**config.mk**
```make
export PLATFORM = ihp-sg13g2
export DESIGN_NAME = fp_round
export DESIGN_NICKNAME = d
export VERILOG_FILES = /design/src/rtl/fp_pkg.sv /design/src/rtl/fp_round_decide.sv /design/src/rtl/fp_round.sv
export SDC_FILE = /design/constraint.sdc
export NUM_CORES = 1
export LEC_CHECK = 0
export BUFFER_PORTS_ARGS = -buffer_cell sg13g2_buf_2
export CORE_MARGIN = 25
export CORE_UTILIZATION = 54
export CTS_CLUSTER_DIAMETER = 120
export DETAILED_ROUTE_END_ITERATION = 12
export PLACE_DENSITY = 0.86
export SLEW_MARGIN = 20
export SYNTH_ARGS = -nofsm -noshare
export SYNTH_HDL_FRONTEND = slang
export SYNTH_SLANG_ARGS = --single-unit
export TNS_END_PERCENT = 1
```
**constraint.sdc**
```tcl
create_clock -name clk -period 1.7 [get_ports clk]
set_input_delay 0 -clock clk [delete_from_list [all_inputs] [get_ports clk]]
set_output_delay 0 -clock clk [all_outputs]
set_load 0.05 [all_outputs]
```
**src/rtl/fp_pkg.sv**
```systemverilog
// Shared floating-point definitions: rounding-mode encodings, field widths and
// special-value classification helpers used across the FP units.
package fp_pkg;

  localparam logic [1:0] RM_RNE = 2'b00;
  localparam logic [1:0] RM_RTZ = 2'b01;
  localparam logic [1:0] RM_RUP = 2'b10;
  localparam logic [1:0] RM_RDN = 2'b11;

  function automatic int unsigned exp_w(input int unsigned dlen);
    return (dlen == 64) ? 11 : 8;
  endfunction

  function automatic int unsigned mant_w(input int unsigned dlen);
    return (dlen == 64) ? 52 : 23;
  endfunction

  // Values are passed zero-extended to 64 bits so one helper serves both formats.
  function automatic logic [63:0] fp_exp(input logic [63:0] v, input int unsigned dlen);
    return (v >> mant_w(dlen)) & ((64'd1 << exp_w(dlen)) - 64'd1);
  endfunction

  function automatic logic [63:0] fp_mant(input logic [63:0] v, input int unsigned dlen);
    return v & ((64'd1 << mant_w(dlen)) - 64'd1);
  endfunction

  function automatic logic is_nan(input logic [63:0] v, input int unsigned dlen);
    return (fp_exp(v, dlen) == ((64'd1 << exp_w(dlen)) - 64'd1)) && (fp_mant(v, dlen) != '0);
  endfunction

  function automatic logic is_inf(input logic [63:0] v, input int unsigned dlen);
    return (fp_exp(v, dlen) == ((64'd1 << exp_w(dlen)) - 64'd1)) && (fp_mant(v, dlen) == '0);
  endfunction

  function automatic logic is_zero(input logic [63:0] v, input int unsigned dlen);
    return (fp_exp(v, dlen) == '0) && (fp_mant(v, dlen) == '0);
  endfunction

endpackage

```
**src/rtl/fp_round_decide.sv**
```systemverilog
// Combinational round-up decision from rounding mode, sign, LSB and G/R/S bits.
module fp_round_decide
  import fp_pkg::*;
(
  input  logic [1:0] mode_i,
  input  logic       sign_i,
  input  logic       lsb_i,
  input  logic       guard_i,
  input  logic       round_i,
  input  logic       sticky_i,
  output logic       inc_o,
  output logic       inexact_raw_o
);

  assign inexact_raw_o = guard_i | round_i | sticky_i;

  always_comb begin
    inc_o = 1'b0;
    case (mode_i)
      RM_RNE:  inc_o = guard_i & (round_i | sticky_i | lsb_i);
      RM_RTZ:  inc_o = 1'b0;
      RM_RUP:  inc_o = inexact_raw_o & ~sign_i;
      RM_RDN:  inc_o = inexact_raw_o & sign_i;
      default: inc_o = 1'b0;
    endcase
  end

endmodule

```
**src/rtl/fp_round.sv**
```systemverilog
// IEEE-754 rounding stage: applies the round-up decision to a truncated value,
// handles NaN/Inf/overflow, and registers the result with inexact/overflow flags.
module fp_round
  import fp_pkg::*;
#(
  parameter int unsigned D_Len = 32
) (
  input  logic             clk,
  input  logic             rst,
  input  logic             in_valid,
  input  logic [D_Len-1:0] in,
  input  logic [1:0]       round_mode,
  input  logic             guard_bit,
  input  logic             round_bit,
  input  logic             sticky_bit,
  output logic             out_valid,
  output logic [D_Len-1:0] r_result,
  output logic             inexact,
  output logic             overflow
);

  localparam int unsigned EW = exp_w(D_Len);
  localparam int unsigned MW = mant_w(D_Len);
  localparam logic [D_Len-1:0] QUIET_BIT = {{(D_Len-MW){1'b0}}, 1'b1, {(MW-1){1'b0}}};

  logic [63:0]      in_ext;
  logic             sign;
  logic             nan_in;
  logic             inf_in;
  logic             inc;
  logic             inexact_raw;
  logic [D_Len-2:0] mag_sum;
  logic             sum_ovf;

  logic             out_valid_q;
  logic [D_Len-1:0] r_result_q, r_result_d;
  logic             inexact_q, inexact_d;
  logic             overflow_q, overflow_d;

  assign in_ext = 64'(in);
  assign sign   = in[D_Len-1];
  assign nan_in = is_nan(in_ext, D_Len);
  assign inf_in = is_inf(in_ext, D_Len);

  fp_round_decide u_decide (
    .mode_i        (round_mode),
    .sign_i        (sign),
    .lsb_i         (in[0]),
    .guard_i       (guard_bit),
    .round_i       (round_bit),
    .sticky_i      (sticky_bit),
    .inc_o         (inc),
    .inexact_raw_o (inexact_raw)
  );

  // Single add over {exp, mant}: mantissa carries (incl. subnormal -> min normal)
  // ripple into the exponent without special casing.
  assign mag_sum = in[D_Len-2:0] + (D_Len-1)'(inc);
  assign sum_ovf = &mag_sum[D_Len-2 -: EW];

  always_comb begin
    r_result_d = {sign, mag_sum};
    inexact_d  = inexact_raw;
    overflow_d = 1'b0;
    if (nan_in) begin
      r_result_d = in | QUIET_BIT;
      inexact_d  = 1'b0;
    end else if (inf_in) begin
      r_result_d = in;
      inexact_d  = 1'b0;
    end else if (sum_ovf) begin
      r_result_d = {sign, {EW{1'b1}}, {MW{1'b0}}};
      inexact_d  = 1'b1;
      overflow_d = 1'b1;
    end
  end

  always_ff @(posedge clk) begin
    if (rst) begin
      out_valid_q <= 1'b0;
      r_result_q  <= '0;
      inexact_q   <= 1'b0;
      overflow_q  <= 1'b0;
    end else begin
      out_valid_q <= in_valid;
      if (in_valid) begin
        r_result_q <= r_result_d;
        inexact_q  <= inexact_d;
        overflow_q <= overflow_d;
      end
    end
  end

  assign out_valid = out_valid_q;
  assign r_result  = r_result_q;
  assign inexact   = inexact_q;
  assign overflow  = overflow_q;

endmodule

```
**ihp-sg13g2_excerpts/config.mk**
```make
# From ihp-sg13g2/config.mk (excerpt)
# A value set with ?= is a default, which the design's own settings replace.
export DONT_USE_CELLS += \
sg13g2_lgcp_1 \
sg13g2_sighold \
sg13g2_slgcp_1 \
sg13g2_dfrbp_2
export CORE_MARGIN ?= 17.5
export PLACE_DENSITY ?= 0.65
export MIN_ROUTING_LAYER    ?= Metal2
export MAX_ROUTING_LAYER    ?= Metal5
```
**ihp-sg13g2_excerpts/tech.lef**
```lef
# From ihp-sg13g2/lef/sg13g2_tech.lef (excerpt)
LAYER Metal2
  TYPE ROUTING ;
  DIRECTION VERTICAL ;
  PITCH 0.48 ;
  WIDTH 0.20 ;
END Metal2
LAYER Metal3
  TYPE ROUTING ;
  DIRECTION HORIZONTAL ;
  PITCH 0.42 ;
  WIDTH 0.20 ;
END Metal3
LAYER Metal4
  TYPE ROUTING ;
  DIRECTION VERTICAL ;
  PITCH 0.48 ;
  WIDTH 0.20 ;
END Metal4
LAYER Metal5
  TYPE ROUTING ;
  DIRECTION HORIZONTAL ;
  PITCH 0.42 ;
  WIDTH 0.20 ;
END Metal5
# From ihp-sg13g2/lef/sg13g2_stdcell.lef (excerpt)
SITE CoreSite
  CLASS CORE ;
  SIZE 0.48 BY 3.78 ;
END CoreSite
```
**ihp-sg13g2_excerpts/setRC.tcl**
```tcl
# From ihp-sg13g2/setRC.tcl (excerpt)
# kohm/um and pF/um, for estimates until the routed wires are extracted.
set_layer_rc -layer Metal2 -resistance 2.53519E-03 -capacitance 1.69121E-04
set_layer_rc -layer Metal3 -resistance 1.54329E-03 -capacitance 1.82832E-04
set_layer_rc -layer Metal4 -resistance 6.31424E-04 -capacitance 1.66454E-04
set_layer_rc -layer Metal5 -resistance 6.84051E-04 -capacitance 8.57431E-05
set_wire_rc -signal -resistance 2.07259E-03 -capacitance 1.73072E-04
set_wire_rc -clock -resistance 2.48603E-03 -capacitance 1.44812E-04
```
**ihp-sg13g2_excerpts/cells.lib**
```liberty
/* Excerpt of the cell library that the flow read, with its values unchanged. It holds, for a
   selection of cell families, the type with the most instances after synthesis. Some cells of the
   worst setup path after synthesis are included. Some of that path's arcs have their delay table,
   with only the index points near the path's slews and loads. Of an arc's conditions, only those
   that set its delay on the path are kept. The other tables are samples, cut to their first index
   points. Everything else is left out. */
/* ihp-sg13g2/lib/sg13g2_stdcell_typ_1p20V_25C.lib */
library (sg13g2_stdcell_typ_1p20V_25C) {
  delay_model : table_lookup;
  capacitive_load_unit (1,pf);
  leakage_power_unit : "1pW";
  time_unit : "1ns";
  voltage_unit : "1V";
  nom_temperature : 25;
  nom_voltage : 1.2;
  operating_conditions (sg13g2_stdcell_typ_1p20V_25C) {
    process : 1;
    temperature : 25;
    voltage : 1.2;
  }
  power_lut_template (POWER_7x7ds1) {
    variable_1 : input_transition_time;
    variable_2 : total_output_net_capacitance;
  }
  lu_table_template (TIMING_DELAY_7x7ds1) {
    variable_1 : input_net_transition;
    variable_2 : total_output_net_capacitance;
  }
  power_lut_template (passive_POWER_7x1ds1) {
    variable_1 : input_transition_time;
  }
  cell (sg13g2_a21oi_1) {
    area : 9.072;
    cell_leakage_power : 114.477;
    pin (Y) {
      direction : "output";
      function : "!((A1*A2)+B1)";
    }
    pin (A1) {
      direction : "input";
      capacitance : 0.00301392;
    }
    pin (A2) {
      direction : "input";
      capacitance : 0.00304949;
    }
    pin (B1) {
      direction : "input";
      capacitance : 0.00287829;
    }
  }
  cell (sg13g2_a221oi_1) {
    area : 14.5152;
    pin (Y) {
      direction : "output";
      function : "!((A1*A2)+(B1*B2)+C1)";
      timing () {
        related_pin : "B1";
        timing_sense : negative_unate;
        timing_type : combinational;
        when : "(A1 * !A2 * B2 * !C1)";
        cell_rise (TIMING_DELAY_7x7ds1) {
          index_1 ("0.0186, 0.0966");
          index_2 ("0.001, 0.0234");
          values ( \
            "0.0954356, 0.296232", \
            "0.122105, 0.32595" \
          );
        }
      }
    }
    pin (A1) {
      direction : "input";
      capacitance : 0.00296655;
    }
    pin (A2) {
      direction : "input";
      capacitance : 0.00300247;
    }
    pin (B1) {
      direction : "input";
      capacitance : 0.00292453;
    }
    pin (B2) {
      direction : "input";
      capacitance : 0.00302059;
    }
    pin (C1) {
      direction : "input";
      capacitance : 0.0028559;
    }
  }
  cell (sg13g2_buf_4) {
    area : 14.5152;
    pin (X) {
      direction : "output";
      function : "A";
      timing () {
        related_pin : "A";
        timing_sense : positive_unate;
        timing_type : combinational;
        cell_fall (TIMING_DELAY_7x7ds1) {
          index_1 ("0.0186, 0.0966");
          index_2 ("0.001, 0.0936");
          values ( \
            "0.0624446, 0.126646", \
            "0.0998451, 0.165055" \
          );
        }
      }
    }
    pin (A) {
      direction : "input";
      capacitance : 0.00370215;
    }
  }
  cell (sg13g2_dfrbpq_1) {
    area : 48.9888;
    cell_leakage_power : 510.516;
    pin (Q) {
      direction : "output";
      function : "IQ";
    }
    pin (CLK) {
      direction : "input";
      capacitance : 0.00276968;
      internal_power () {
        rise_power (passive_POWER_7x1ds1) {
          index_1 ("0.0186, 0.0966");
          values ( \
            "0.0110468, 0.0106605" \
          );
        }
      }
    }
    pin (D) {
      direction : "input";
      capacitance : 0.00141962;
    }
    pin (RESET_B) {
      direction : "input";
      capacitance : 0.00508666;
    }
    ff (IQ,IQN) {
      clear : "RESET_B'";
      clocked_on : "CLK";
      next_state : "D";
    }
  }
  cell (sg13g2_inv_1) {
    area : 5.4432;
    cell_leakage_power : 63.0032;
    pin (Y) {
      direction : "output";
      function : "!(A)";
    }
    pin (A) {
      direction : "input";
      capacitance : 0.00286745;
    }
  }
  cell (sg13g2_nand4_1) {
    area : 10.8864;
    pin (Y) {
      direction : "output";
      function : "!(A*B*C*D)";
      timing () {
        related_pin : "D";
        timing_sense : negative_unate;
        timing_type : combinational;
        cell_fall (TIMING_DELAY_7x7ds1) {
          index_1 ("0.0186, 0.0966");
          index_2 ("0.001, 0.0234, 0.039");
          values ( \
            "0.0829563, 0.26089, 0.383439", \
            "0.108794, 0.289985, 0.412895" \
          );
        }
      }
    }
    pin (A) {
      direction : "input";
      capacitance : 0.00287103;
    }
    pin (B) {
      direction : "input";
      capacitance : 0.00301034;
    }
    pin (C) {
      direction : "input";
      capacitance : 0.00302907;
    }
    pin (D) {
      direction : "input";
      capacitance : 0.00299934;
    }
  }
  cell (sg13g2_nor2_1) {
    area : 7.2576;
    pin (Y) {
      direction : "output";
      function : "!(A+B)";
      timing () {
        related_pin : "B";
        timing_sense : negative_unate;
        timing_type : combinational;
        cell_fall (TIMING_DELAY_7x7ds1) {
          index_1 ("0.174, 0.3294");
          index_2 ("0.001, 0.0234, 0.039");
          values ( \
            "0.0545436, 0.154157, 0.198188", \
            "0.0688692, 0.205559, 0.262306" \
          );
        }
      }
    }
    pin (A) {
      direction : "input";
      capacitance : 0.00304068;
    }
    pin (B) {
      direction : "input";
      capacitance : 0.00291906;
    }
  }
  cell (sg13g2_nor3_1) {
    area : 9.072;
    cell_leakage_power : 95.0841;
    pin (Y) {
      direction : "output";
      function : "!(A+B+C)";
    }
    pin (A) {
      direction : "input";
      capacitance : 0.00301098;
    }
    pin (B) {
      direction : "input";
      capacitance : 0.00302226;
    }
    pin (C) {
      direction : "input";
      capacitance : 0.00289876;
    }
  }
  cell (sg13g2_nor4_2) {
    area : 21.7728;
    pin (Y) {
      direction : "output";
      function : "!(A+B+C+D)";
      timing () {
        related_pin : "B";
        timing_sense : negative_unate;
        timing_type : combinational;
        cell_rise (TIMING_DELAY_7x7ds1) {
          index_1 ("0.0186, 0.0966");
          index_2 ("0.001, 0.0468");
          values ( \
            "0.106402, 0.381209", \
            "0.131772, 0.407908" \
          );
        }
      }
      timing () {
        related_pin : "D";
        timing_sense : negative_unate;
        timing_type : combinational;
        cell_rise (TIMING_DELAY_7x7ds1) {
          index_1 ("0.0966, 0.174");
          index_2 ("0.001, 0.0468");
          values ( \
            "0.0865372, 0.365531", \
            "0.10441, 0.392836" \
          );
        }
      }
    }
    pin (A) {
      direction : "input";
      capacitance : 0.00575888;
    }
    pin (B) {
      direction : "input";
      capacitance : 0.00571716;
    }
    pin (C) {
      direction : "input";
      capacitance : 0.00567206;
    }
    pin (D) {
      direction : "input";
      capacitance : 0.00553397;
    }
  }
  cell (sg13g2_o21ai_1) {
    area : 9.072;
    cell_leakage_power : 126.64;
    pin (Y) {
      direction : "output";
      function : "!((A1+A2)*B1)";
      internal_power () {
        related_pin : "B1";
        rise_power (POWER_7x7ds1) {
          index_1 ("0.0186, 0.0966, 0.174");
          index_2 ("0.001, 0.0234");
          values ( \
            "0.00172614, 0.00224959", \
            "0.00156982, 0.00200902", \
            "0.00172095, 0.00186158" \
          );
        }
      }
    }
    pin (A1) {
      direction : "input";
      capacitance : 0.00337155;
    }
    pin (A2) {
      direction : "input";
      capacitance : 0.0033406;
    }
    pin (B1) {
      direction : "input";
      capacitance : 0.00320963;
    }
  }
}
```
# Cells and area after synthesis, for the excerpt's cell types
[synth_cells_by_type] lib_cell="o21ai_1" n=47 total_area_um2=426.4
[synth_cells_by_type] lib_cell="a21oi_1" n=38 total_area_um2=344.7
[synth_cells_by_type] lib_cell="dfrbpq_1" n=35 total_area_um2=1714.6
[synth_cells_by_type] lib_cell="nor3_1" n=27 total_area_um2=244.9
[synth_cells_by_type] lib_cell="nor2_1" n=27 total_area_um2=196.0
[synth_cells_by_type] lib_cell="inv_1" n=18 total_area_um2=98.0
[synth_cells_by_type] lib_cell="nand4_1" n=6 total_area_um2=65.3
[synth_cells_by_type] lib_cell="nor4_2" n=5 total_area_um2=108.9
[synth_cells_by_type] lib_cell="a221oi_1" n=4 total_area_um2=58.1
[synth_cells_by_type] lib_cell="buf_4" n=1 total_area_um2=14.5
[synth_cells_by_type] lib_cell="other types (21)" n=104 total_area_um2=1043.0
[synth_cells_by_type] lib_cell="total" n=312 total_area_um2=4314.4

# Worst setup path after synthesis, arc by arc
# Ideal clock, no wire load.
[synth_launch] kind="input -> register" input_arrival_ns=0.0000
[synth_arcs] lib_cell="nand4_1" pins="D->Y" edges="rise->fall" in_slew_ns=0.0000 output_load_pF=0.0107 cell_delay_ns=0.1535 t_out_ns=0.1535
[synth_arcs] lib_cell="nor4_2" pins="D->Y" edges="fall->rise" in_slew_ns=0.1512 output_load_pF=0.0152 cell_delay_ns=0.1874 t_out_ns=0.3409
[synth_arcs] lib_cell="nor2_2" pins="A->Y" edges="rise->fall" in_slew_ns=0.1984 output_load_pF=0.0202 cell_delay_ns=0.1177 t_out_ns=0.4586
[synth_arcs] lib_cell="nor4_2" pins="B->Y" edges="fall->rise" in_slew_ns=0.0795 output_load_pF=0.0210 cell_delay_ns=0.2470 t_out_ns=0.7055
[synth_arcs] lib_cell="nor2_1" pins="B->Y" edges="rise->fall" in_slew_ns=0.2383 output_load_pF=0.0061 cell_delay_ns=0.0868 t_out_ns=0.7923
[synth_arcs] lib_cell="buf_4" pins="A->X" edges="fall->fall" in_slew_ns=0.0640 output_load_pF=0.0287 cell_delay_ns=0.1036 t_out_ns=0.8958
[synth_arcs] lib_cell="a221oi_1" pins="B1->Y" edges="fall->rise" in_slew_ns=0.0378 output_load_pF=0.0030 cell_delay_ns=0.1201 t_out_ns=1.0160
[synth_arcs] lib_cell="nor2_1" pins="A->Y" edges="rise->fall" in_slew_ns=0.1111 output_load_pF=0.0014 cell_delay_ns=0.0557 t_out_ns=1.0716
[synth_path_end] arrival_ns=1.0716 t_required_ns=1.5774 path_slack_ns=0.5057

==> impl_results.md <==
* Max Slew Vio Count at 0
* Vias per std cell at ~6.1
* DP Area at about 5300 um^2
* RePlAce Congestion at 0.550
* Cells after synthesis at 312
* Fin. Hold Viols at 0
* Worst Skew at 0 ns
* Slew margin rel. at 86.6%
* Largest net degree at the start of global routing at 9
* Core box area at 7720 um^2
* Warnings from Yosys at 1
* Power per standard cell area at 349 nW/um^2
* Number of max-fanout violations in the final report at 0
* CTS tree: done
* Clk pwr share at 21.1%
* GRT Total Usage at between 7 and 8%
* Startpoint Class: primary input
* Top-Level Pins at 75
* Flops & latches, synth at 35
* R2r startpoint: r_result[13]
* Share of cells above drive strength 1 at between 20% and 30%
* Int Pwr at 0.00148 W
* 1st-iter DRT viols at 191
* Top cells by area, synth: dfrbpq_1, o21ai_1, a21oi_1
* Total grt overflow at 0
* Synth area leader: dfrbpq_1
* Max IR drop VDD at around 0.0043 V
* Initial Utilization at 55.9%
* Psw at about 0.00045 W
* Die W at 139 um
* Wire length on Metal3 at 4.80 mm
* Number of nets still failing antenna checks after routing at 0
* Critical Path AT at 1.66 ns
* Commonest non-fill, non-tap cells in the layout: buf_2, o21ai_1, a21oi_1
* Main synth FF type: dfrbpq_1
* Die area at 19400 um^2
* Clock Sinks at 35
* Power Total at 0.00193 W
* CP Capture Type: register
* Clock buffer depth at 2
* CP required at 1.80 ns
* RSZ-0062 raised after global routing: false
* Yosys cell types at 31
* Hold Path Class: in2reg
* Cell row count at 23
* Port bufs at between 70 and 80
* Layout Nets at 482
* # setup viols final at 0
* Reg power frac at 61.7%
* Leakage at about 160 nW
* Critical path class: in2reg
* Syn Std Cell Area at 4310 um^2
* Wire length on Metal4 at 563 um
* Routed len/inst at 25.0 um
* Final Cell Area at 5520 um^2
* Worst-margin pin slew at 0.336 ns
* Antenna violations before repair at 0
* Area grow syn2layout at 27.9%
* Critical path origin: in[17]
* ANT cells at 0
* Commonest non-fill, non-tap cell in the layout: buf_2
* First-pass detailed-route iteration total at 4
* Final wirelength at ~11 mm
* Fmax at between 0.6 and 0.7 GHz
* Clock Latency Late Sink at 0.22 ns
* Setup bufs post-CTS at 0
* First-pass GRT wire length at 17.0 mm
* CTS Buf Count at 9
* CTS H-tree lvls at 3
* DRC violations left at 0
* Tap cells at 0
* Number of global-route vias before repair at ~2600
* Max cap viols at 0
* Syn_area_per_cell at 13.8 um^2
* Clock Tree Root: buf_4
* HP Start: in[3]
* Metal2 Wirelength at 5.71 mm
* Crit-path max FO at 8
* Tcrit/Tclk final at 92.0%
* Die Height at ~140 um
* Post-DP HPWL at 9.16 mm
* Logic gate share of total power at 17.2%
* Register area share after synthesis at 39.7%
* Area share of the largest cell type after synthesis at 39.7%
* Minimum clock period at about 1.6 ns
* DR vias at 2709
* Status: finished, final reports clean
* Clock slew at reported path FFs at 0.05 ns
* Net Sw Frac at 23.2%
layer usage:
metal	vias up	part of all wire [%]	track usage, %
Metal5	-	0.40	0
Metal4	4	5.1	0.117
Metal3	113	43	11.7
Metal2	1225	51	20.2
Metal1	1367	-	-
state kept, by name, summed over array words and instances, names as in the netlist:
| name | cells |
|---|---|
| inexact | 1 |
| out_valid | 1 |
| overflow | 1 |
| r_result | 32 |
layout make-up:
class / instances / area [um^2]
fillers: 394 / 2200
inverters: 18 / 98.0
tie cells: 35 / 254
multi-input cells: 239 / 2350
clock inverters: 5 / 27.2
clock buffers: 9 / 131
flip-flops and latches: 35 / 1710
repair buffers: 104 / 945
final timing paths:
| path | cells after the start | slack, ns | end |
|---|---|---|---|
| min | 3 | 0.02 | r_result[3] |
| max reg2reg | 5 | 1.04 | r_result[13] |
| min reg2reg | 2 | 0.30 | r_result[15] |
| max | 11 | 0.14 | r_result[2] |
cell families (layout without fill, tap and decap cells):
logic type                Yosys count  in the layout  synth area share (%)
and+or+nand+nor                   126            126                  27.7
AOI/OAI and AO/OA                  97             97                  21.3
buffers and inverters              37            136                  5.72
DFF                                35             35                  39.7
xor gates and xnor gates           16             16                  5.38
other                               1             35                 0.168
synth_stat cells (all sizes together), types with 2 or more instances:
master  instances
o21ai          47
a21oi          39
dfrbpq         35
nor2           28
nor3           27
buf            19
inv            18
nand2          17
nor4           14
nand3           9
xnor2           8
xor2            8
a22oi           7
nand4           6
and2            5
a221oi          4
nor2b           4
or2             4
and3            3
nand2b          3
and4            2
or3             2
timing repair:
item                                    4_1_cts  5_1_grt
hold endpoints to repair                      7        1
resized for setup                             0        2
endpoints found under the setup margin        0        5
hold buffers                                  5        1
per-stage QoR:
step,std cells,setup WS (ns),hold WS [ns],utilization [%],TNS [ns]
final,445,0.136,0.0173,71.5,0
after global routing,445,0.0487,0.00668,71.5,0
after CTS,444,0.0550,0.00107,71.2,0
after detailed placement,425,-0.00709,0.178,68.1,-0.00709
after global placement,425,0.171,0.177,68.1,0
after floorplan,346,0.506,0.0527,-,0
critical path, cell delays in order:
cell	delay [ns]
dlygate4sd3_1	0.35
buf_2	0.11
nand4_1	0.12
nor4_2	0.21
and2_1	0.16
a21oi_2	0.13
nor2_2	0.14
buf_2	0.17
buf_1	0.11
o21ai_1	0.06
a21oi_1	0.09
power by group through the flow:
stage / clock [W] / sequential, W / combinational [W]
finish: 0.000406 / 0.00119 / 0.000331
CTS: 0.000414 / 0.00119 / 0.000329
global placement: 0 / 0.00120 / 0.000314
global route: 0.000451 / 0.00119 / 0.000360
floorplan: 0 / 0.00129 / 0.000105
detailed placement: 0 / 0.00120 / 0.000321
Power figures use the tool's default switching activity.
